This design was run with modified .lib files in place of the original ASAP7 PDK's. Gate delays, capacitances and power were changed (see the excerpt below), so these are not the results of the original ASAP7. The PDK's .lef, .gds and wire RC files are unchanged.

**src/rtl/regbank_write_arbiter_if.sv**
```systemverilog
`default_nettype none
// ============================================================================
// Module   : regbank_write_arbiter_if
// Brief    : Requester-side valid/ready bundle for the register-bank write port.
// Revision : 1.0 - initial release
// ============================================================================
interface regbank_write_arbiter_if #(
    parameter int NREQ = 3
);
    logic [NREQ-1:0]    req_valid;
    logic [4*NREQ-1:0]  req_addr;
    logic [16*NREQ-1:0] req_data;
    logic [NREQ-1:0]    req_ready;

    modport master (
        output req_valid,
        output req_addr,
        output req_data,
        input  req_ready
    );

    modport slave (
        input  req_valid,
        input  req_addr,
        input  req_data,
        output req_ready
    );
endinterface
`default_nettype wire

```
**src/rtl/regbank_write_arbiter.sv**
```systemverilog
`default_nettype none
// ============================================================================
// Module   : regbank_write_arbiter
// Brief    : Round-robin arbiter sharing the register bank's single write port.
// Revision : 1.0 - initial release
// ============================================================================
module regbank_write_arbiter #(
    parameter int NREQ = 3
) (
    input  logic                    clk,
    input  logic                    reset,
    regbank_write_arbiter_if.slave  req,
    input  logic                    stall,
    output logic [15:0]             ALUBus,
    output logic [15:0]             regEnable,
    output logic [1:0]              grant_id,
    output logic                    wb_valid
);

    typedef enum logic [0:0] {
        ST_IDLE  = 1'b0,
        ST_WRITE = 1'b1
    } state_t;

    state_t             r_state;
    logic [1:0]         r_ptr;

    logic               w_found;
    logic [1:0]         w_win;
    logic [2:0]         w_idx;
    logic               w_accept;
    logic [1:0]         w_ptr_next;
    logic [15:0]        w_data;
    logic [3:0]         w_addr;
    logic [NREQ-1:0]    w_ready;

    // Walk indices ptr, ptr+1, ... wrapping at NREQ; first valid one wins.
    always_comb begin
        w_found = 1'b0;
        w_win   = 2'd0;
        w_idx   = 3'd0;
        for (int k = 0; k < NREQ; k++) begin
            w_idx = {1'b0, r_ptr} + 3'(k);
            if (w_idx >= 3'(NREQ)) begin
                w_idx = w_idx - 3'(NREQ);
            end
            for (int j = 0; j < NREQ; j++) begin
                if (!w_found && (w_idx == 3'(j)) && req.req_valid[j]) begin
                    w_found = 1'b1;
                    w_win   = 2'(j);
                end
            end
        end
    end

    always_comb begin
        w_data = 16'h0000;
        w_addr = 4'h0;
        for (int j = 0; j < NREQ; j++) begin
            if (w_win == 2'(j)) begin
                w_data = req.req_data[16*j +: 16];
                w_addr = req.req_addr[4*j +: 4];
            end
        end
    end

    assign w_accept   = w_found && !stall && !reset;
    assign w_ptr_next = (w_win == 2'(NREQ - 1)) ? 2'd0 : w_win + 2'd1;

    always_comb begin
        w_ready = '0;
        for (int j = 0; j < NREQ; j++) begin
            w_ready[j] = w_accept && (w_win == 2'(j));
        end
    end

    assign req.req_ready = w_ready;

    // ALUBus and grant_id deliberately hold across idle cycles; only the enable clears.
    always_ff @(posedge clk) begin
        if (reset) begin
            r_state   <= ST_IDLE;
            r_ptr     <= 2'd0;
            ALUBus    <= 16'h0000;
            regEnable <= 16'h0000;
            grant_id  <= 2'd0;
        end else if (w_accept) begin
            r_state   <= ST_WRITE;
            r_ptr     <= w_ptr_next;
            ALUBus    <= w_data;
            regEnable <= 16'h0001 << w_addr;
            grant_id  <= w_win;
        end else begin
            r_state   <= ST_IDLE;
            regEnable <= 16'h0000;
        end
    end

    assign wb_valid = (r_state == ST_WRITE);

endmodule
`default_nettype wire

```
**src/flat_wrapper.sv**
```systemverilog
// flat-port wrapper written by rule: the top's interface ports become plain ports
module regbank_write_arbiter_flat 
#(
    parameter int NREQ = 3
)
  (clk, reset, stall, ALUBus, regEnable, grant_id, wb_valid, req_req_valid, req_req_addr, req_req_data, req_req_ready);
  regbank_write_arbiter_if #(.NREQ(NREQ)) req_i ();
  input  logic clk;
  input  logic reset;
  input  logic stall;
  output logic [15:0] ALUBus;
  output logic [15:0] regEnable;
  output logic [1:0] grant_id;
  output logic wb_valid;
  input wire logic [$bits(req_i.req_valid)-1:0] req_req_valid;
  input wire logic [$bits(req_i.req_addr)-1:0] req_req_addr;
  input wire logic [$bits(req_i.req_data)-1:0] req_req_data;
  output wire logic [$bits(req_i.req_ready)-1:0] req_req_ready;
  assign req_i.req_valid = req_req_valid;
  assign req_i.req_addr = req_req_addr;
  assign req_i.req_data = req_req_data;
  assign req_req_ready = req_i.req_ready;
  regbank_write_arbiter #(.NREQ(NREQ)) u_core (.clk(clk), .reset(reset), .req(req_i), .stall(stall), .ALUBus(ALUBus), .regEnable(regEnable), .grant_id(grant_id), .wb_valid(wb_valid));
endmodule
```
**config.mk**
```make
export PLATFORM = asap7
export DESIGN_NAME = regbank_write_arbiter_flat
export DESIGN_NICKNAME = d
export VERILOG_FILES = /design/src/rtl/regbank_write_arbiter_if.sv /design/src/rtl/regbank_write_arbiter.sv /design/src/flat_wrapper.sv
export SDC_FILE = /design/constraint.sdc
export NUM_CORES = 1
export LEC_CHECK = 0
export BC_NLDM_LIB_FILES = /design/modified/asap7sc7p5t_AO_RVT_FF_nldm_211120.lib /design/modified/asap7sc7p5t_INVBUF_RVT_FF_nldm_220122.lib /design/modified/asap7sc7p5t_OA_RVT_FF_nldm_211120.lib /design/modified/asap7sc7p5t_SIMPLE_RVT_FF_nldm_211120.lib /design/modified/asap7sc7p5t_SEQ_RVT_FF_nldm_220123.lib
export BUFFER_PORTS_ARGS = -buffer_cell BUFx4_ASAP7_75t_R
export CORE_AREA = 2 2 9.5 9.7
export CORNER = BC
export DETAILED_ROUTE_END_ITERATION = 8
export DIE_AREA = 0 0 11.5 11.7
export HOLD_SLACK_MARGIN = 10.0
export PLACE_DENSITY = 0.85
export REMOVE_ABC_BUFFERS = 1
export SYNTH_ARGS = -nofsm -noshare
export SYNTH_HDL_FRONTEND = slang
export SYNTH_SLANG_ARGS = --single-unit
```
**constraint.sdc**
```tcl
# times in ps, capacitances in fF
create_clock -name clk -period 470 [get_ports clk]
set_input_delay 117.5 -clock clk [delete_from_list [all_inputs] [get_ports clk]]
set_output_delay 117.5 -clock clk [all_outputs]
set_load 3 [all_outputs]
```
**asap7_excerpts/config.mk**
```make
# Excerpt of asap7/config.mk
# A value set with ?= is a default, which the design's own settings replace.
export DONT_USE_CELLS          = *x1p*_ASAP7* *xp*_ASAP7*
export DONT_USE_CELLS          += SDF* ICG*
export MIN_ROUTING_LAYER       ?= M2
export MIN_CLK_ROUTING_LAYER   ?= M4
export MAX_ROUTING_LAYER       ?= M7
```
**asap7_excerpts/tech.lef**
```lef
# Excerpt of asap7/lef/asap7_tech_1x_201209.lef
LAYER M2
  TYPE ROUTING ;
  DIRECTION HORIZONTAL ;
  WIDTH 0.018 ;
  PITCH 0.045 0.036 ;
END M2
LAYER M3
  TYPE ROUTING ;
  DIRECTION VERTICAL ;
  PITCH 0.036 ;
  WIDTH 0.018 ;
END M3
LAYER M4
  TYPE ROUTING ;
  DIRECTION HORIZONTAL ;
  PITCH 0.048 ;
  WIDTH 0.024 ;
END M4
LAYER M5
  TYPE ROUTING ;
  DIRECTION VERTICAL ;
  PITCH 0.048 ;
  WIDTH 0.024 ;
END M5
LAYER M6
  TYPE ROUTING ;
  DIRECTION HORIZONTAL ;
  PITCH 0.064 ;
  WIDTH 0.032 ;
END M6
LAYER M7
  TYPE ROUTING ;
  DIRECTION VERTICAL ;
  PITCH 0.064 ;
  WIDTH 0.032 ;
  TYPE ROUTING ;
  DIRECTION VERTICAL ;
END M7
# Excerpt of asap7/lef/asap7sc7p5t_28_R_1x_220121a.lef
SITE asap7sc7p5t
  CLASS CORE ;
  SIZE 0.054 BY 0.270 ;
END asap7sc7p5t
```
**asap7_excerpts/setRC.tcl**
```tcl
# Excerpt of asap7/setRC.tcl
# Resistance in kohm and capacitance in fF, per um of wire. Final timing uses extracted values instead.
set_layer_rc -layer M2 -resistance 4.62311E-02 -capacitance 1.84542E-01
set_layer_rc -layer M3 -resistance 3.63251E-02 -capacitance 1.53955E-01
set_layer_rc -layer M4 -resistance 2.03083E-02 -capacitance 1.89434E-01
set_layer_rc -layer M5 -resistance 1.93005E-02 -capacitance 1.71593E-01
set_layer_rc -layer M6 -resistance 1.18619E-02 -capacitance 1.76146E-01
set_layer_rc -layer M7 -resistance 1.25311E-02 -capacitance 1.47030E-01
set_wire_rc -signal -resistance 3.23151E-02 -capacitance 1.73323E-01
set_wire_rc -clock -resistance 5.13971E-02 -capacitance 1.44549E-01
```
**asap7_excerpts/modified/cells.lib**
```liberty
/* modified .lib (not the original values) */
/* Excerpt of the modified library that the flow read. It holds, for a selection of cell families,
   the type with the most instances after synthesis of the first run. It also covers part of the
   worst setup path after synthesis of the first run. Delay tables are given for some arcs of that
   path, cut to the rows and columns near its slews and loads. Further tables are examples, with
   their first few index points only. Units and nominal conditions, the same in each file, are given
   once. Everything else is left out. */
/* /design/modified/asap7sc7p5t_AO_RVT_FF_nldm_211120.lib (modified) */
library (asap7sc7p5t_AO_RVT_FF_nldm_211120) {
  delay_model : table_lookup;
  capacitive_load_unit (1,ff);
  leakage_power_unit : "1pW";
  time_unit : "1ps";
  voltage_unit : "1V";
  nom_voltage : 0.77;
  lu_table_template (delay_template_7x7_x1) {
    variable_1 : input_net_transition;
    variable_2 : total_output_net_capacitance;
  }
  cell (AO32x1_ASAP7_75t_R) {
    area : 0.11664;
    leakage_power () {
      value : 144.268;
    }
    pin (Y) {
      direction : output;
      function : "(A1 * A2 * A3) + (B1 * B2)";
      timing () {
        related_pin : "A1";
        timing_sense : positive_unate;
        timing_type : combinational;
        cell_rise (delay_template_7x7_x1) {
          index_1 ("5, 10");
          index_2 ("0.72, 1.44, 2.88");
          values ( \
            "20.8998, 24.2352, 29.9169", \
            "22.5873, 25.9154, 31.607" \
          );
        }
      }
    }
    pin (A1) {
      direction : input;
      capacitance : 0.66156;
    }
    pin (A2) {
      direction : input;
      capacitance : 0.558987;
    }
    pin (A3) {
      direction : input;
      capacitance : 0.615763;
    }
    pin (B1) {
      direction : input;
      capacitance : 0.578232;
    }
    pin (B2) {
      direction : input;
      capacitance : 0.527276;
    }
  }
}
/* /design/modified/asap7sc7p5t_INVBUF_RVT_FF_nldm_220122.lib (modified) */
library (asap7sc7p5t_INVBUF_RVT_FF_nldm_211120) {
  lu_table_template (delay_template_7x7_x1) {
    variable_1 : input_net_transition;
    variable_2 : total_output_net_capacitance;
  }
  cell (BUFx2_ASAP7_75t_R) {
    area : 0.0729;
    leakage_power () {
      value : 95.6765;
    }
    pin (Y) {
      direction : output;
      function : "A";
      timing () {
        related_pin : "A";
        timing_sense : positive_unate;
        timing_type : combinational;
        cell_rise (delay_template_7x7_x1) {
          index_1 ("5, 10, 20, 40");
          index_2 ("5.76, 11.52, 23.04");
          values ( \
            "15.3975, 21.6055, 33.8094", \
            "16.6284, 22.8353, 35.0358", \
            "18.7947, 25.0007, 37.2099", \
            "21.8326, 28.0978, 40.3123" \
          );
        }
      }
    }
    pin (A) {
      direction : input;
      capacitance : 0.559731;
    }
  }
  cell (BUFx6f_ASAP7_75t_R) {
    area : 0.1458;
    pin (Y) {
      direction : output;
      function : "A";
      timing () {
        related_pin : "A";
        timing_sense : positive_unate;
        timing_type : combinational;
        cell_rise (delay_template_7x7_x1) {
          index_1 ("5, 10, 20");
          index_2 ("5.76, 11.52");
          values ( \
            "10.3026, 12.6526", \
            "11.5562, 13.8858", \
            "13.6001, 15.9398" \
          );
        }
      }
    }
    pin (A) {
      direction : input;
      capacitance : 1.29317;
    }
  }
  cell (INVx1_ASAP7_75t_R) {
    area : 0.04374;
    leakage_power () {
      value : 31.6377;
    }
    pin (Y) {
      direction : output;
      function : "!A";
      timing () {
        related_pin : "A";
        timing_sense : negative_unate;
        timing_type : combinational;
        cell_rise (delay_template_7x7_x1) {
          index_1 ("20, 40");
          index_2 ("0.72, 1.44");
          values ( \
            "7.03594, 9.35923", \
            "9.38191, 12.4628" \
          );
        }
        cell_fall (delay_template_7x7_x1) {
          index_1 ("5, 10, 20");
          index_2 ("0.72, 1.44");
          values ( \
            "3.80178, 5.16682", \
            "4.78745, 6.42874", \
            "6.02753, 8.22976" \
          );
        }
      }
    }
    pin (A) {
      direction : input;
      capacitance : 0.560647;
    }
  }
}
/* /design/modified/asap7sc7p5t_OA_RVT_FF_nldm_211120.lib (modified) */
library (asap7sc7p5t_OA_RVT_FF_nldm_211120) {
  lu_table_template (delay_template_7x7_x1) {
    variable_1 : input_net_transition;
    variable_2 : total_output_net_capacitance;
  }
  power_lut_template (power_template_7x7_x1) {
    variable_1 : input_transition_time;
    variable_2 : total_output_net_capacitance;
  }
  cell (OA21x2_ASAP7_75t_R) {
    area : 0.10206;
    leakage_power () {
      value : 117.209;
    }
    pin (Y) {
      direction : output;
      function : "(A1 * B) + (A2 * B)";
      timing () {
        related_pin : "A1";
        timing_sense : positive_unate;
        timing_type : combinational;
        cell_rise (delay_template_7x7_x1) {
          index_1 ("5, 10, 20");
          index_2 ("1.44, 2.88, 5.76");
          values ( \
            "18.9361, 22, 27.248", \
            "20.7055, 23.7701, 29.0141", \
            "24.0979, 27.1309, 32.3642" \
          );
        }
      }
      internal_power () {
        related_pin : "B";
        when : "(!A1 * A2)";
        rise_power (power_template_7x7_x1) {
          index_1 ("5, 10");
          index_2 ("1.44, 2.88, 5.76");
          values ( \
            "0.207834, 0.217452, 0.22817", \
            "0.202186, 0.211166, 0.222454" \
          );
        }
      }
    }
    pin (A1) {
      direction : input;
      capacitance : 0.593623;
    }
    pin (A2) {
      direction : input;
      capacitance : 0.62255;
    }
    pin (B) {
      direction : input;
      capacitance : 0.610868;
    }
  }
}
/* /design/modified/asap7sc7p5t_SIMPLE_RVT_FF_nldm_211120.lib (modified) */
library (asap7sc7p5t_SIMPLE_RVT_FF_nldm_250407) {
  lu_table_template (delay_template_7x7) {
    variable_1 : input_net_transition;
    variable_2 : total_output_net_capacitance;
  }
  power_lut_template (power_template_7x7) {
    variable_1 : input_transition_time;
    variable_2 : total_output_net_capacitance;
  }
  cell (AND2x2_ASAP7_75t_R) {
    area : 0.08748;
    cell_leakage_power : 89.5617;
    leakage_power () {
      value : 89.5617;
    }
    pin (Y) {
      direction : output;
      function : "(A * B)";
      internal_power () {
        related_pin : "B";
        rise_power (power_template_7x7) {
          index_1 ("5, 10");
          index_2 ("1.44, 2.88");
          values ( \
            "0.975931, 1.00852", \
            "0.961174, 0.989661" \
          );
        }
      }
    }
    pin (A) {
      direction : input;
      capacitance : 0.593803;
    }
    pin (B) {
      direction : input;
      capacitance : 0.605862;
    }
  }
  cell (AND3x1_ASAP7_75t_R) {
    area : 0.08748;
    pin (Y) {
      direction : output;
      function : "(A * B * C)";
      timing () {
        related_pin : "B";
        timing_sense : positive_unate;
        timing_type : combinational;
        cell_rise (delay_template_7x7) {
          index_1 ("5, 10, 20");
          index_2 ("2.88, 5.76");
          values ( \
            "24.7789, 33.0979", \
            "25.7597, 34.0818", \
            "27.7191, 36.0381" \
          );
        }
      }
    }
    pin (A) {
      direction : input;
      capacitance : 0.685988;
    }
    pin (B) {
      direction : input;
      capacitance : 0.643069;
    }
    pin (C) {
      direction : input;
      capacitance : 0.677688;
    }
  }
  cell (NAND2x1_ASAP7_75t_R) {
    area : 0.08748;
    cell_leakage_power : 116.106;
    leakage_power () {
      value : 116.106;
    }
    pin (Y) {
      direction : output;
      function : "(!A) + (!B)";
      timing () {
        related_pin : "A";
        timing_sense : negative_unate;
        timing_type : combinational;
        cell_rise (delay_template_7x7) {
          index_1 ("5, 10");
          index_2 ("0.72, 1.44, 2.88");
          values ( \
            "5.89375, 7.41547, 10.3735", \
            "7.13942, 8.67023, 11.6484" \
          );
        }
      }
    }
    pin (A) {
      direction : input;
      capacitance : 1.31636;
    }
    pin (B) {
      direction : input;
      capacitance : 1.31827;
    }
  }
  cell (NOR2x1_ASAP7_75t_R) {
    area : 0.08748;
    cell_leakage_power : 44.9554;
    leakage_power () {
      value : 44.9554;
    }
    pin (Y) {
      direction : output;
      function : "(!A * !B)";
      timing () {
        related_pin : "A";
        timing_sense : negative_unate;
        timing_type : combinational;
        cell_rise (delay_template_7x7) {
          index_1 ("5, 10");
          index_2 ("0.72, 1.44");
          values ( \
            "6.31528, 8.07355", \
            "7.44964, 9.26403" \
          );
        }
      }
    }
    pin (A) {
      direction : input;
      capacitance : 1.1766;
    }
    pin (B) {
      direction : input;
      capacitance : 1.19253;
    }
  }
  cell (OR3x1_ASAP7_75t_R) {
    area : 0.08748;
    cell_leakage_power : 84.4558;
    leakage_power () {
      value : 84.4558;
    }
    pin (Y) {
      direction : output;
      function : "(A) + (B) + (C)";
      timing () {
        related_pin : "A";
        timing_sense : positive_unate;
        timing_type : combinational;
        cell_rise (delay_template_7x7) {
          index_1 ("5, 10, 20");
          index_2 ("0.72, 1.44");
          values ( \
            "11.4834, 13.876", \
            "13.101, 15.4967", \
            "15.3106, 17.7408" \
          );
        }
      }
      timing () {
        related_pin : "C";
        timing_sense : positive_unate;
        timing_type : combinational;
        cell_fall (delay_template_7x7) {
          index_1 ("5, 10, 20");
          index_2 ("2.88, 5.76");
          values ( \
            "30.5607, 39.0489", \
            "31.5753, 40.0698", \
            "33.5222, 42.024" \
          );
        }
      }
    }
    pin (A) {
      direction : input;
      capacitance : 0.679843;
    }
    pin (B) {
      direction : input;
      capacitance : 0.637714;
    }
    pin (C) {
      direction : input;
      capacitance : 0.672119;
    }
  }
}
/* /design/modified/asap7sc7p5t_SEQ_RVT_FF_nldm_220123.lib (modified) */
library (asap7sc7p5t_SEQ_RVT_FF_nldm_220123) {
  lu_table_template (delay_template_7x7) {
    variable_1 : input_net_transition;
    variable_2 : total_output_net_capacitance;
  }
  power_lut_template (passive_power_template_7x1) {
    variable_1 : input_transition_time;
  }
  cell (DFFHQNx1_ASAP7_75t_R) {
    area : 0.2916;
    leakage_power () {
      value : 304.41;
    }
    pin (QN) {
      direction : output;
      function : "IQN";
      timing () {
        related_pin : "CLK";
        timing_sense : non_unate;
        timing_type : rising_edge;
        cell_rise (delay_template_7x7) {
          index_1 ("5, 10, 20");
          index_2 ("0.72, 1.44, 2.88");
          values ( \
            "30.3794, 33.3776, 38.2796", \
            "31.795, 34.7574, 39.665", \
            "34.1025, 37.1025, 42.0036" \
          );
        }
      }
    }
    pin (CLK) {
      direction : input;
      capacitance : 0.589871;
      internal_power () {
        when : "(!D * !QN)";
        fall_power (passive_power_template_7x1) {
          index_1 ("5, 10");
          values ( \
            "0.766435, 0.760248" \
          );
        }
      }
    }
    pin (D) {
      direction : input;
      capacitance : 0.702125;
    }
    ff (IQN,IQNN) {
      clocked_on : "CLK";
      next_state : "!D";
    }
  }
}
```
The following results are with the modified .lib, not the original.
== Yosys cells after proc, flatten, opt, wreduce, memory -nomap -nowiden ==
Index checks and enable logic that the tools add are counted.

* Register bits: 37
* Bits of input ports: 66
* Output and inout bits: 38
* Logic and storage cells: 89

* Add/subtract/negate cells: 6
* $lt $le $gt $ge: 3
* Eq/ne operators: 8
* Shift-type cells: 1
* Multiplexer cells: 28
* Bitwise gates (word level): 1
* Reduce and logical (&&, ||, !) cells: 37

{| class="wikitable"
|+ Operators by type and width
! kind !! count
|-
| $mux W16 || 3
|-
| $logic_and A1 B1 Y1 || 22
|-
| $mux W2 || 8
|-
| $shl A1 B4 Y16 const A || 1
|-
| $mux W4 || 3
|-
| $mux W1 || 11
|-
| $logic_not A1 Y1 || 10
|-
| $eq A3 B1 Y1 const B || 3
|-
| $eq A3 B2 Y1 const B || 3
|-
| $logic_not A3 Y1 || 3
|-
| $mux W3 || 3
|-
| $ge A3 B2 Y1 const B || 2
|-
| $sub A3 B2 Y3 const B || 2
|-
| $add A2 B1 Y3 const B || 1
|-
| $add A2 B2 Y3 const B || 1
|-
| $sub A2 B2 Y3 const B || 1
|-
| $add A2 B1 Y2 const B || 1
|-
| $eq A2 B1 Y1 const B || 1
|-
| $eq A2 B2 Y1 const B || 1
|-
| $ge A2 B2 Y1 const B || 1
|-
| $logic_not A2 Y1 || 1
|-
| $reduce_or A2 Y1 || 1
|-
| $not A1 Y1 || 1
|}

== Longest topological paths before layout ==
Gate-level depths: netlist of the first run.

* Depth in word-level cells: 42
* Gate-level depth with buffers: 9
* Mapped depth without buffers: 7

== Worst setup path after synthesis of the first run ==
Ideal clock, no wire load.

* Kind: input port to output port
* Start: input port req_req_valid[0]
* End: output port req_req_ready[0]
* Arrival: 252.7 ps
* Slack: 99.8 ps
* Stages on the path: 8
* Path through: BUFx6f OR3x1 INVx1 OR3x1 INVx1 BUFx2 BUFx2 AND3x1

* Cells in the longest elaborated chain, start to end: 37
* Elaborated cells between the ends (all ways): 46

{| class="wikitable"
|+ RTL lines
! item !! line !! text
|-
| start: declaration || flat_wrapper.sv:15 || <nowiki>input wire logic [$bits(req_i.req_valid)-1:0] req_req_valid;</nowiki>
|-
| $logic_and A1 B1 Y1 || regbank_write_arbiter.sv:48 || <nowiki>if (!w_found && (w_idx == 3'(j)) && req.req_valid[j]) begin</nowiki>
|-
| $mux W1 || regbank_write_arbiter.sv:48 ||
|-
| $logic_not A1 Y1 || regbank_write_arbiter.sv:48 ||
|-
| $logic_and A1 B1 Y1 (2 in series) || regbank_write_arbiter.sv:48 ||
|-
| $mux W1 || regbank_write_arbiter.sv:48 ||
|-
| $logic_not A1 Y1 || regbank_write_arbiter.sv:48 ||
|-
| $logic_and A1 B1 Y1 (2 in series) || regbank_write_arbiter.sv:48 ||
|-
| $mux W1 || regbank_write_arbiter.sv:48 ||
|-
| (+16 left out) || - ||
|-
| $logic_not A1 Y1 || regbank_write_arbiter.sv:48 ||
|-
| $logic_and A1 B1 Y1 (2 in series) || regbank_write_arbiter.sv:48 ||
|-
| $mux W1 || regbank_write_arbiter.sv:48 ||
|-
| $logic_not A1 Y1 || regbank_write_arbiter.sv:48 ||
|-
| $logic_and A1 B1 Y1 (2 in series) || regbank_write_arbiter.sv:48 ||
|-
| $mux W1 || regbank_write_arbiter.sv:48 ||
|-
| $logic_and A1 B1 Y1 (2 in series) || regbank_write_arbiter.sv:67 || <nowiki>assign w_accept = w_found && !stall && !reset;</nowiki>
|-
| $logic_and A1 B1 Y1 (*) || regbank_write_arbiter.sv:73 || <nowiki>w_ready[j] = w_accept && (w_win == 2'(j));</nowiki>
|-
| end: declaration || flat_wrapper.sv:18 || <nowiki>output wire logic [$bits(req_i.req_ready)-1:0] req_req_ready;</nowiki>
|}

Every way passes the cells marked *; elsewhere a longest branch is shown, timed or not.

== Worst setup path in the final report of the first run ==
Same ends and word-level chain as after synthesis.

== Use of the excerpt's cells after synthesis of the first run ==
{| class="wikitable"
|+ Cells by type
! cell !! count !! total area (um^2)
|-
| AND2x2 || 51 || 4.461
|-
| INVx1 || 40 || 1.750
|-
| DFFHQNx1 || 36 || 10.498
|-
| OA21x2 || 24 || 2.449
|-
| OR3x1 || 19 || 1.662
|-
| AO32x1 || 18 || 2.100
|-
| BUFx2 || 13 || 0.948
|-
| NOR2x1 || 7 || 0.612
|-
| NAND2x1 || 4 || 0.350
|-
| BUFx6f || 2 || 0.292
|-
| AND3x1 || 2 || 0.175
|-
| types not in the excerpt (10) || 23 || 2.654
|-
| all cells || 239 || 27.950
|}

== Slew, load and delay along the worst setup path after synthesis of the first run ==
Ideal clock, no wire load.

* Kind: input port to output port
* Input arrival: 117.5 ps

{| class="wikitable"
|+ Arc by arc
! cell !! arc !! edge in and out !! input slew (ps) !! fanout !! load (fF) !! arc delay (ps)
|-
| BUFx6f || A to Y || rise to rise || 0.0 || 7 || 6.30 || 9.3
|-
| OR3x1 || A to Y || rise to rise || 7.7 || 1 || 0.56 || 11.8
|-
| INVx1 || A to Y || rise to fall || 6.9 || 1 || 0.67 || 4.1
|-
| OR3x1 || C to Y || fall to fall || 4.5 || 8 || 4.79 || 36.1
|-
| INVx1 || A to Y || fall to rise || 32.0 || 2 || 0.98 || 9.4
|-
| BUFx2 || A to Y || rise to rise || 11.3 || 10 || 6.01 || 17.2
|-
| BUFx2 || A to Y || rise to rise || 16.6 || 10 || 5.96 || 18.3
|-
| AND3x1 || B to Y || rise to rise || 16.5 || 2 || 3.59 || 29.1
|}

* Arrival: 252.7 ps
* Required time: 352.5 ps
* Slack: 99.8 ps

The following results are with the modified .lib, not the original.
==> results.toml, run 1 <==
[yosys]
syn_area_um2 = 27.95
ys_ff_latch = 36
synthCells = 239
ys_seq_area_frac = 0.3756
ys_warn_count = 1
yosys.cell_types.count = 21
syn-mean-instance-area_um2 = 0.1169

[drt]
drtIter0Drc = 62
wl_per_cell_um = 1.873
via_per_inst = 5.970
final_antenna_net_count = 0
wl_m2_um = 220
routed_wl_um = 740
firstDrtPassIters = 4
route.detailed.drc = 0
vias = 2358
wl_m3_um = 309
wl_m4_um = 145

[place]
io_buffer_count = 103
pre_cts_ws_ps = 92.36
dp_hpwl_um = 638.3
dpl-instance-area_um2 = 39.32
gp_congestion = 0.5507

[worst_setup_path]
slowest_delay_ps = 36
worstSetupStartpointType = "input port"
worstPathMaxFanout = 18
endpoint_kind = "output port"
required_ps = 353
path_class = "in -> out"
cp_cell_sequence = "BUFx4 > OR3x1 > INVx1 > OR3x1 > INVx1 > AND3x1 > BUFx4"
slowest_stage = "INVx1"
arrival_ps = 262

[floorplan]
start_util = 0.5183
die_y_um = 11.70
core_um2 = 53.93
die_x_um = 11.50
ioPinCount = 104
num_rows = 27
die-area_um2 = 134.6

[clock_tree]
cts_sinks = 36
cts_made_buffers = 5
insertion_delay_ps = 32
post_cts_resized = 0
cts_hold_buf = 0
cts.clk_slew.worst_paths_ps = 24
clockRootBuffer = "BUFx2"
htree_num_levels = 2
cts_tree = "built"
clockBufferDepth = 2
post-cts-setup-buffer-count = 0

[global_route]
grt_pass1_vias = 2351
grt_overflow = 0
grt_pass1_wl_mm = 1.152
track_usage = 0.06632
grt_max_degree = 22

[hold_path]
hold_class = "reg -> reg"

[sta]
slew_viol_final = 0
max_freq_ghz = 2.634
finalSetupViolCount = 0
finalHoldViolations = 0
finalSetupTns_ps = 0
grt_setup_unrepaired = "no"
min_period_ps = 379.7
fin_crit_sh = 0.8079
worst_slew_margin_rel = 0.7604
tightest_slew_ps = 76.68
fin_skew_ps = 3.443
setup_slack_ps = 90.29

[power_and_ir_drop]
cell_internal_pwr_uw = 230.1
leakage_uw = 0.03643
p_sw_uw = 88.21
swShare = 0.2771
pwr_density_cell_nw_per_um2 = 7921
power_frac_comb = 0.325
sequentialPowerShare = 0.417
clkPwrFrac = 0.258
peakVddDrop_mv = 2.153

[status]
status = "complete, no violations"

[finish]
nFillCells = 298
area_growth_syn_to_layout_pct = 43.82
multi_input_area_um2 = 14.46
final_layout_size_suffix_gt1_frac = 0.5777
final_area_um2 = 40.20
nets = 406
seq_area_um2 = 10.50
antennaDiodeCount = 0

[run]
cap_violations = 0
[power groups by stage]
stage | combinational (uW) | sequential [uW] | clock, uW
after floorplan | 66.3 | 137 | 0
after global placement | 103 | 138 | 0
after detailed placement | 104 | 138 | 0
after CTS | 104 | 133 | 82.3
after global routing | 107 | 133 | 85.5
final | 104 | 133 | 82.0
[state kept, by name, summed over array words and instances, names as in the netlist]
register,count
u_core.wb_valid,1
u_core.regEnable,16
u_core.r_ptr,1
u_core.grant_id,2
u_core.ALUBus,16
[layer usage]
layer / track usage / vias to the layer above / part of all wire
M5: 0.03629 / 0 / 0.088
M4: 0.06713 / 49 / 0.20
M7: 0 / - / 0
M3: 0.1189 / 177 / 0.42
M2: 0.1087 / 1136 / 0.30
M1: - / 996 / -
M6: 0 / 0 / 0
[layout make-up]
type,count,share of cell area
flip-flops and latches,36,0.2612
multi-input cells,148,0.3598
well taps,54,0.03917
clock buffers,6,0.01705
clock inverters,2,0.004715
repair buffers,109,0.2746
inverters,40,0.04353
[worst paths after layout]
path,start,cells after the start,endpoint,slack (ps)
max,req_req_valid[0],7,req_req_ready[0],90
min,u_core.ALUBus[8],2,u_core.ALUBus[8],47
max reg2reg,u_core.r_ptr[0],7,u_core.regEnable[12],191
min reg2reg,u_core.ALUBus[8],2,u_core.ALUBus[8],47
[worst max-delay path: cells and delay by family]
family	cells	cell delay, ps
buf+inv	4	73
simple gates	3	69
[stage by stage]
step / hold WS [ps] / utilization / cells / total power [uW]
CTS: 46.63 / 0.7453 / 395 / 319.2
floorplan: 50.96 / - / 224 / 203.8
detailed placement: 46.05 / 0.7291 / 387 / 241.6
global route: 47.62 / 0.7453 / 395 / 326.1
global placement: 45.78 / 0.7291 / 387 / 241.0
finish: 46.63 / 0.7453 / 395 / 318.4
[Yosys cell counts (all sizes together)]
master | instances | area, um^2
AND2 | 51 | 4.461
INV | 40 | 1.750
DFFHQN | 36 | 10.50
OA21 | 24 | 2.449
OR3 | 19 | 1.662
AO32 | 18 | 2.100
BUF | 15 | 1.239
NOR2 | 7 | 0.6124
AO21 | 5 | 0.4374
AND4 | 4 | 0.4082
NAND2 | 4 | 0.3499
OA211 | 3 | 0.3499
AND3 | 2 | 0.1750
AO221 | 2 | 0.2916
AOI21 | 2 | 0.2333
OAI21 | 2 | 0.2333
OR2 | 2 | 0.1750
AOI221 | 1 | 0.2041
NAND3 | 1 | 0.1604
NOR3 | 1 | 0.1604
[placed cells by master, fill, tap and decap left out]
cell type    n
AO32x1      18
BUFx3        6
AND4x1       4
AND3x1       2
BUFx2        5
AO21x1       5
OA211x2      3
AOI221x1     1
NOR2x1       7
AOI21x1      2
NAND2x1      4
BUFx4      103
INVx3        1
AO221x1      2
OAI21x1      2
BUFx16f      1
DFFHQNx1    36
OR2x2        2
INVx1       40
INVx6        1
NAND3x1      1
NOR3x1       1
OR3x1       19
AND2x2      51
OA21x2      24
[logic make-up (layout without fill, tap and decap cells)]
logic type,count (synthesis),in the layout,synth area share
and+or+nand+nor,91,91,0.2921
DFF,36,36,0.3756
AOI/OAI and AO/OA,57,57,0.2254
buffers and inverters,55,157,0.1069
Power figures use the tool's default switching activity.
==> run 2, diff against run 1 <==
--- a/config.mk
+++ b/config.mk
@@ -7,12 +7,12 @@
 export LEC_CHECK = 0
 export BC_NLDM_LIB_FILES = /design/modified/asap7sc7p5t_AO_RVT_FF_nldm_211120.lib /design/modified/asap7sc7p5t_INVBUF_RVT_FF_nldm_220122.lib /design/modified/asap7sc7p5t_OA_RVT_FF_nldm_211120.lib /design/modified/asap7sc7p5t_SIMPLE_RVT_FF_nldm_211120.lib /design/modified/asap7sc7p5t_SEQ_RVT_FF_nldm_220123.lib
 export BUFFER_PORTS_ARGS = -buffer_cell BUFx4_ASAP7_75t_R
-export CORE_AREA = 2 2 9.5 9.7
+export CORE_AREA = 2 2 10.2 10.4
 export CORNER = BC
 export DETAILED_ROUTE_END_ITERATION = 8
-export DIE_AREA = 0 0 11.5 11.7
+export DIE_AREA = 0 0 12.2 12.4
 export HOLD_SLACK_MARGIN = 10.0
-export PLACE_DENSITY = 0.85
+export PLACE_DENSITY = 0.76
 export REMOVE_ABC_BUFFERS = 1
 export SYNTH_ARGS = -nofsm -noshare
 export SYNTH_HDL_FRONTEND = slang
==> constraint.sdc (replaced) <==
# times in ps, capacitances in fF
create_clock -name clk -period 320 [get_ports clk]
set_input_delay 80 -clock clk [delete_from_list [all_inputs] [get_ports clk]]
set_output_delay 80 -clock clk [all_outputs]
set_load 3 [all_outputs]
The following results are with the modified .lib, not the original.
==> run 2 against run 1 <==
Highest routed layer unchanged. Global-route usage is 0.64 points lower. Sequential share of layout area decreased by 0.066 points. Utilization is 13 points lower. Hold slack worse by 0.38 ps. Register-to-register slack got worse by 130 ps. Flip-flop and latch count stayed put. Combinational power is 47% higher. Total power rose by 37%. Clock skew is 0.50 ps lower. Critical path type unchanged.
==> results.toml, run 2 (synthesized netlist as in run 1, its figures left out) <==
[status]
status = "complete, no violations"

[sta]
worst_slew_margin_rel = 0.7504
whs_ps = 46.25
grt_setup_unrepaired = "no"
fin_crit_sh = 0.9236
min_period_ps = 295.5
finalSetupViolCount = 0
finalHoldViolations = 0
max_freq_ghz = 3.384
tightest_slew_ps = 79.88
slew_viol_final = 0
fin_skew_ps = 2.945

[finish]
nFillCells = 389
final_common_cell = "BUFx4"
nets = 409
layout_common_cells = "104 x BUFx4, 51 x AND2x2, 40 x INVx1"
finish.utilization = 0.6142
area_growth_syn_to_layout_pct = 44.18
final_layout_size_suffix_gt1_frac = 0.5802
antennaDiodeCount = 0
largestRegisters = "u_core.ALUBus x16, u_core.regEnable x16, u_core.grant_id x2"

[worst_setup_path]
regToRegSetupSlack_ps = 60
path_class = "in -> out"
required_ps = 240
endpoint_kind = "output port"
crit_top_cell = "BUFx4"
worstSetupStartpointType = "input port"
worstPathMaxFanout = 11
slowest_stage = "AO221x1"
arrival_ps = 216
cp_cell_sequence = "BUFx4 > AO21x1 > AO221x1 > BUFx3 > AND3x1 > BUFx4"
slowest_delay_ps = 38

[floorplan]
die_x_um = 12.20
die-area_um2 = 151.3
die_y_um = 12.40
ioPinCount = 104
num_rows = 30
core_um2 = 65.61
start_util = 0.4260

[drt]
routed_wl_um = 757
drtIter0Drc = 97
wl_per_cell_um = 1.878
route.detailed.drc = 0
final_antenna_net_count = 0
firstDrtPassIters = 2
vias = 2363
via_per_inst = 5.864

[hold_path]
hold_class = "reg -> reg"

[power_and_ir_drop]
sequentialPowerShare = 0.446
pwr_density_cell_nw_per_um2 = 10850
p_sw_uw = 121.8
swShare = 0.2786
cell_internal_pwr_uw = 315.5
leakage_uw = 0.03633
peakVddDrop_mv = 2.423
clkPwrFrac = 0.203
power_frac_comb = 0.350

[global_route]
grt_max_degree = 21
grt_pass1_wl_mm = 1.162
track_usage = 0.05990
grt_pass1_vias = 2312
grt_overflow = 0

[clock_tree]
cts_sinks = 36
clockBufferDepth = 2
insertion_delay_ps = 30
htree_num_levels = 2
post-cts-setup-buffer-count = 0
cts_hold_buf = 0
cts_made_buffers = 5
post_cts_resized = 0
cts.clk_slew.worst_paths_ps = 21
clockRootBuffer = "BUFx2"
cts_tree = "built"

[run]
cap_violations = 0

[place]
io_buffer_count = 103
gp_congestion = 0.5536
dp_hpwl_um = 645.7
run 2: per-stage QoR:
| step | cell area (um^2) | TNS [ps] | worst slack, ps | total power, uW | instances |
|---|---|---|---|---|---|
| CTS | 40.30 | 0 | 25.30 | 439.3 | 403 |
| finish | 40.30 | 0 | 24.46 | 437.4 | 403 |
| global route | 40.30 | 0 | 20.00 | 448.5 | 403 |
| floorplan | 26.71 | -30.59 | -6.164 | 299.3 | 224 |
| detailed placement | 39.76 | 0 | 23.02 | 356.3 | 396 |
| global placement | 39.76 | 0 | 24.70 | 355.7 | 396 |
run 2: layout make-up:
cell class	instances	area (um^2)	area share
clock inverters	1	0.07290	0.001809
clock buffers	6	0.4666	0.01158
repair buffers	112	11.30	0.2804
well taps	60	1.750	0.04342
inverters	40	1.750	0.04342
multi-input cells	148	14.46	0.3589
flip-flops and latches	36	10.50	0.2605
run 2: power groups by stage:
stage          clock [uW]  sequential, uW  combinational, uW
2_1_floorplan           0             202               97.4
3_3_place_gp            0             202                153
3_5_place_dp            0             202                154
4_1_cts              89.7             195                154
5_1_grt              93.4             196                159
6_report             89.0             195                153
run 2: metal layers:
layer	wire length, um	share of wire	track usage	up-vias
M7	0	0	0	-
M6	0	0	0	0
M5	66	0.087	0.02889	0
M4	128	0.17	0.05102	47
M3	292	0.39	0.1006	157
M2	270	0.36	0.1179	1158
M1	-	-	-	1001
run 2: worst paths after layout:
check | start | to | cells past startpoint
max | req_req_valid[0] | req_req_ready[0] | 6
min | u_core.ALUBus[5] | u_core.ALUBus[5] | 2
max reg2reg | u_core.r_ptr[0] | u_core.regEnable[15] | 6
min reg2reg | u_core.ALUBus[5] | u_core.ALUBus[5] | 2
run 2: worst max-delay path: cells and delay by family:
| kind | cells | cell delay, ps |
|---|---|---|
| buf+inv | 3 | 52 |
| compound gates | 2 | 64 |
| simple gates | 1 | 17 |
==> run 3, diff against run 2 <==
--- a/config.mk
+++ b/config.mk
@@ -7,12 +7,14 @@
 export LEC_CHECK = 0
 export BC_NLDM_LIB_FILES = /design/modified/asap7sc7p5t_AO_RVT_FF_nldm_211120.lib /design/modified/asap7sc7p5t_INVBUF_RVT_FF_nldm_220122.lib /design/modified/asap7sc7p5t_OA_RVT_FF_nldm_211120.lib /design/modified/asap7sc7p5t_SIMPLE_RVT_FF_nldm_211120.lib /design/modified/asap7sc7p5t_SEQ_RVT_FF_nldm_220123.lib
 export BUFFER_PORTS_ARGS = -buffer_cell BUFx4_ASAP7_75t_R
-export CORE_AREA = 2 2 10.2 10.4
+export CELL_PAD_IN_SITES_DETAIL_PLACEMENT = 1
+export CELL_PAD_IN_SITES_GLOBAL_PLACEMENT = 1
+export CORE_AREA = 2 2 11.6 11.8
 export CORNER = BC
 export DETAILED_ROUTE_END_ITERATION = 8
-export DIE_AREA = 0 0 12.2 12.4
+export DIE_AREA = 0 0 13.6 13.8
 export HOLD_SLACK_MARGIN = 10.0
-export PLACE_DENSITY = 0.76
+export PLACE_DENSITY_LB_ADDON = 0.1
 export REMOVE_ABC_BUFFERS = 1
 export SYNTH_ARGS = -nofsm -noshare
 export SYNTH_HDL_FRONTEND = slang
The following results are with the modified .lib, not the original.
==> run 3 against run 2 <==
Critical path depth unchanged. Routed wire length increased by 9.8%. Maximum frequency about the same. Largest cell class unchanged. Largest power group unchanged.
==> results.toml, run 3 (synthesized netlist as in run 1, its figures left out) <==
[status]
status = "complete, no violations"

[drt]
routed_wl_um = 831
via_per_inst = 5.758
wl_per_cell_um = 2.012
wl_m2_um = 275
drtIter0Drc = 60
route.detailed.drc = 0
vias = 2378
final_antenna_net_count = 0
firstDrtPassIters = 3
wl_m4_um = 127
wl_m3_um = 348

[hold_path]
hold_path_depth = 2
holdPathEnd = "u_core.ALUBus[11]"
hp-start = "u_core.ALUBus[11]"
hold_class = "reg -> reg"

[sta]
finalSetupViolCount = 0
max_freq_ghz = 3.387
finalHoldViolations = 0
min_period_ps = 295.3
tightest_slew_ps = 78.57
slew_viol_final = 0
worst_slew_margin_rel = 0.7545
fin_skew_ps = 3.077
fin_crit_sh = 0.9227
grt_setup_unrepaired = "no"
whs_ps = 46.15

[clock_tree]
cts_made_buffers = 5
cts_hold_buf = 0
post-cts-setup-buffer-count = 0
cts_tree = "built"
htree_num_levels = 2
clockBufferDepth = 2
clockRootBuffer = "BUFx2"
post_cts_resized = 0
insertion_delay_ps = 31
cts_sinks = 36
cts.clk_slew.worst_paths_ps = 20

[run]
cap_violations = 0

[floorplan]
start_util = 0.3112
core_um2 = 89.81
die-area_um2 = 187.7
die_y_um = 13.80
ioPinCount = 104
die_x_um = 13.60
num_rows = 35

[worst_setup_path]
arrival_ps = 215
regToRegSetupSlack_ps = 57
path_class = "in -> out"
r2r_cells = 6
endpoint_kind = "output port"
crit_top_cell = "BUFx4"
worstSetupStartpointType = "input port"
cpLargestDelayFamily = "compound AO/OA/AOI/OAI gates"
critPathBufInv = 3
slowest_stage = "AO221x1"
required_ps = 240
cp_cell_sequence = "BUFx4 > AO21x1 > AO221x1 > BUFx3 > AND3x1 > BUFx4"
slowest_delay_ps = 38
r2r_end = "u_core.regEnable[12]"
r2r-start = "u_core.r_ptr[0]"
worstPathMaxFanout = 10

[global_route]
grt_pass1_wl_mm = 1.314
grt_pass1_vias = 2499
grt_max_degree = 21
track_usage = 0.05554
grt_overflow = 0

[finish]
final_area_um2 = 40.53
multi_input_area_um2 = 14.46
largestRegisters = "u_core.ALUBus x16, u_core.regEnable x16, u_core.grant_id x2"
final_layout_size_suffix_gt1_frac = 0.5802
nFillCells = 626
antennaDiodeCount = 0
finish.utilization = 0.4513
area_growth_syn_to_layout_pct = 45.02
nets = 409
seq_area_um2 = 10.50
layout_common_cells = "103 x BUFx4, 51 x AND2x2, 40 x INVx1"
final_common_cell = "BUFx4"

[place]
dpl-instance-area_um2 = 40.05
gp_congestion = 0.5411
dp_hpwl_um = 712.7
io_buffer_count = 103

[power_and_ir_drop]
leakage_uw = 0.03626
peakVddDrop_mv = 2.355
pwr_density_cell_nw_per_um2 = 10690
power_uw = 433.2
==> run 3: metal layers <==
layer	vias up	track usage	part of all wire
M5	4	0.03406	0.094
M1	1001	-	-
M2	1144	0.1009	0.33
M6	2	0	0
M7	-	0	0
M4	69	0.04524	0.15
M3	158	0.09714	0.42
==> run 3: how the worst max path moves through the flow <==
stage                      from                    to  slack, ps  depth (start not counted)
2_1_floorplan  req_req_valid[1]  u_core.regEnable[13]         -6                          7
3_3_place_gp   req_req_valid[0]  u_core.regEnable[13]         22                          7
3_5_place_dp   req_req_valid[0]  u_core.regEnable[13]         20                          7
4_1_cts        req_req_valid[0]      req_req_ready[0]         24                          6
5_1_grt         u_core.r_ptr[0]      req_req_ready[0]         19                          5
6_report       req_req_valid[0]      req_req_ready[0]         25                          6
==> run 3: final cells by class <==
cell class	count	area share
flip-flops and latches	36	0.2590
clock inverters	2	0.002878
multi-input cells	148	0.3568
well taps	70	0.05036
inverters	40	0.04317
repair buffers	112	0.2788
clock buffers	5	0.008993
==> run 3: where the power goes <==
part	switching, uW	internal [uW]
sequential	3.27	192
clock	60.9	23.2
combinational	60.2	93.7
total	124	309
==> run 3: worst reg2reg max path: cells and delay by family (launching register included) <==
family          cells  stage delay (ps)
flops               1               54
compound gates      5              188
simple gates        1               19
==> run 3: per-stage QoR <==
stage / std cells / worst slack [ps] / TNS, ps
after floorplan: 224 / -6.164 / -30.59
after global placement: 406 / 22.39 / 0
after detailed placement: 406 / 19.75 / 0
after CTS: 413 / 24.48 / 0
after global routing: 413 / 18.72 / 0
final: 413 / 24.75 / 0
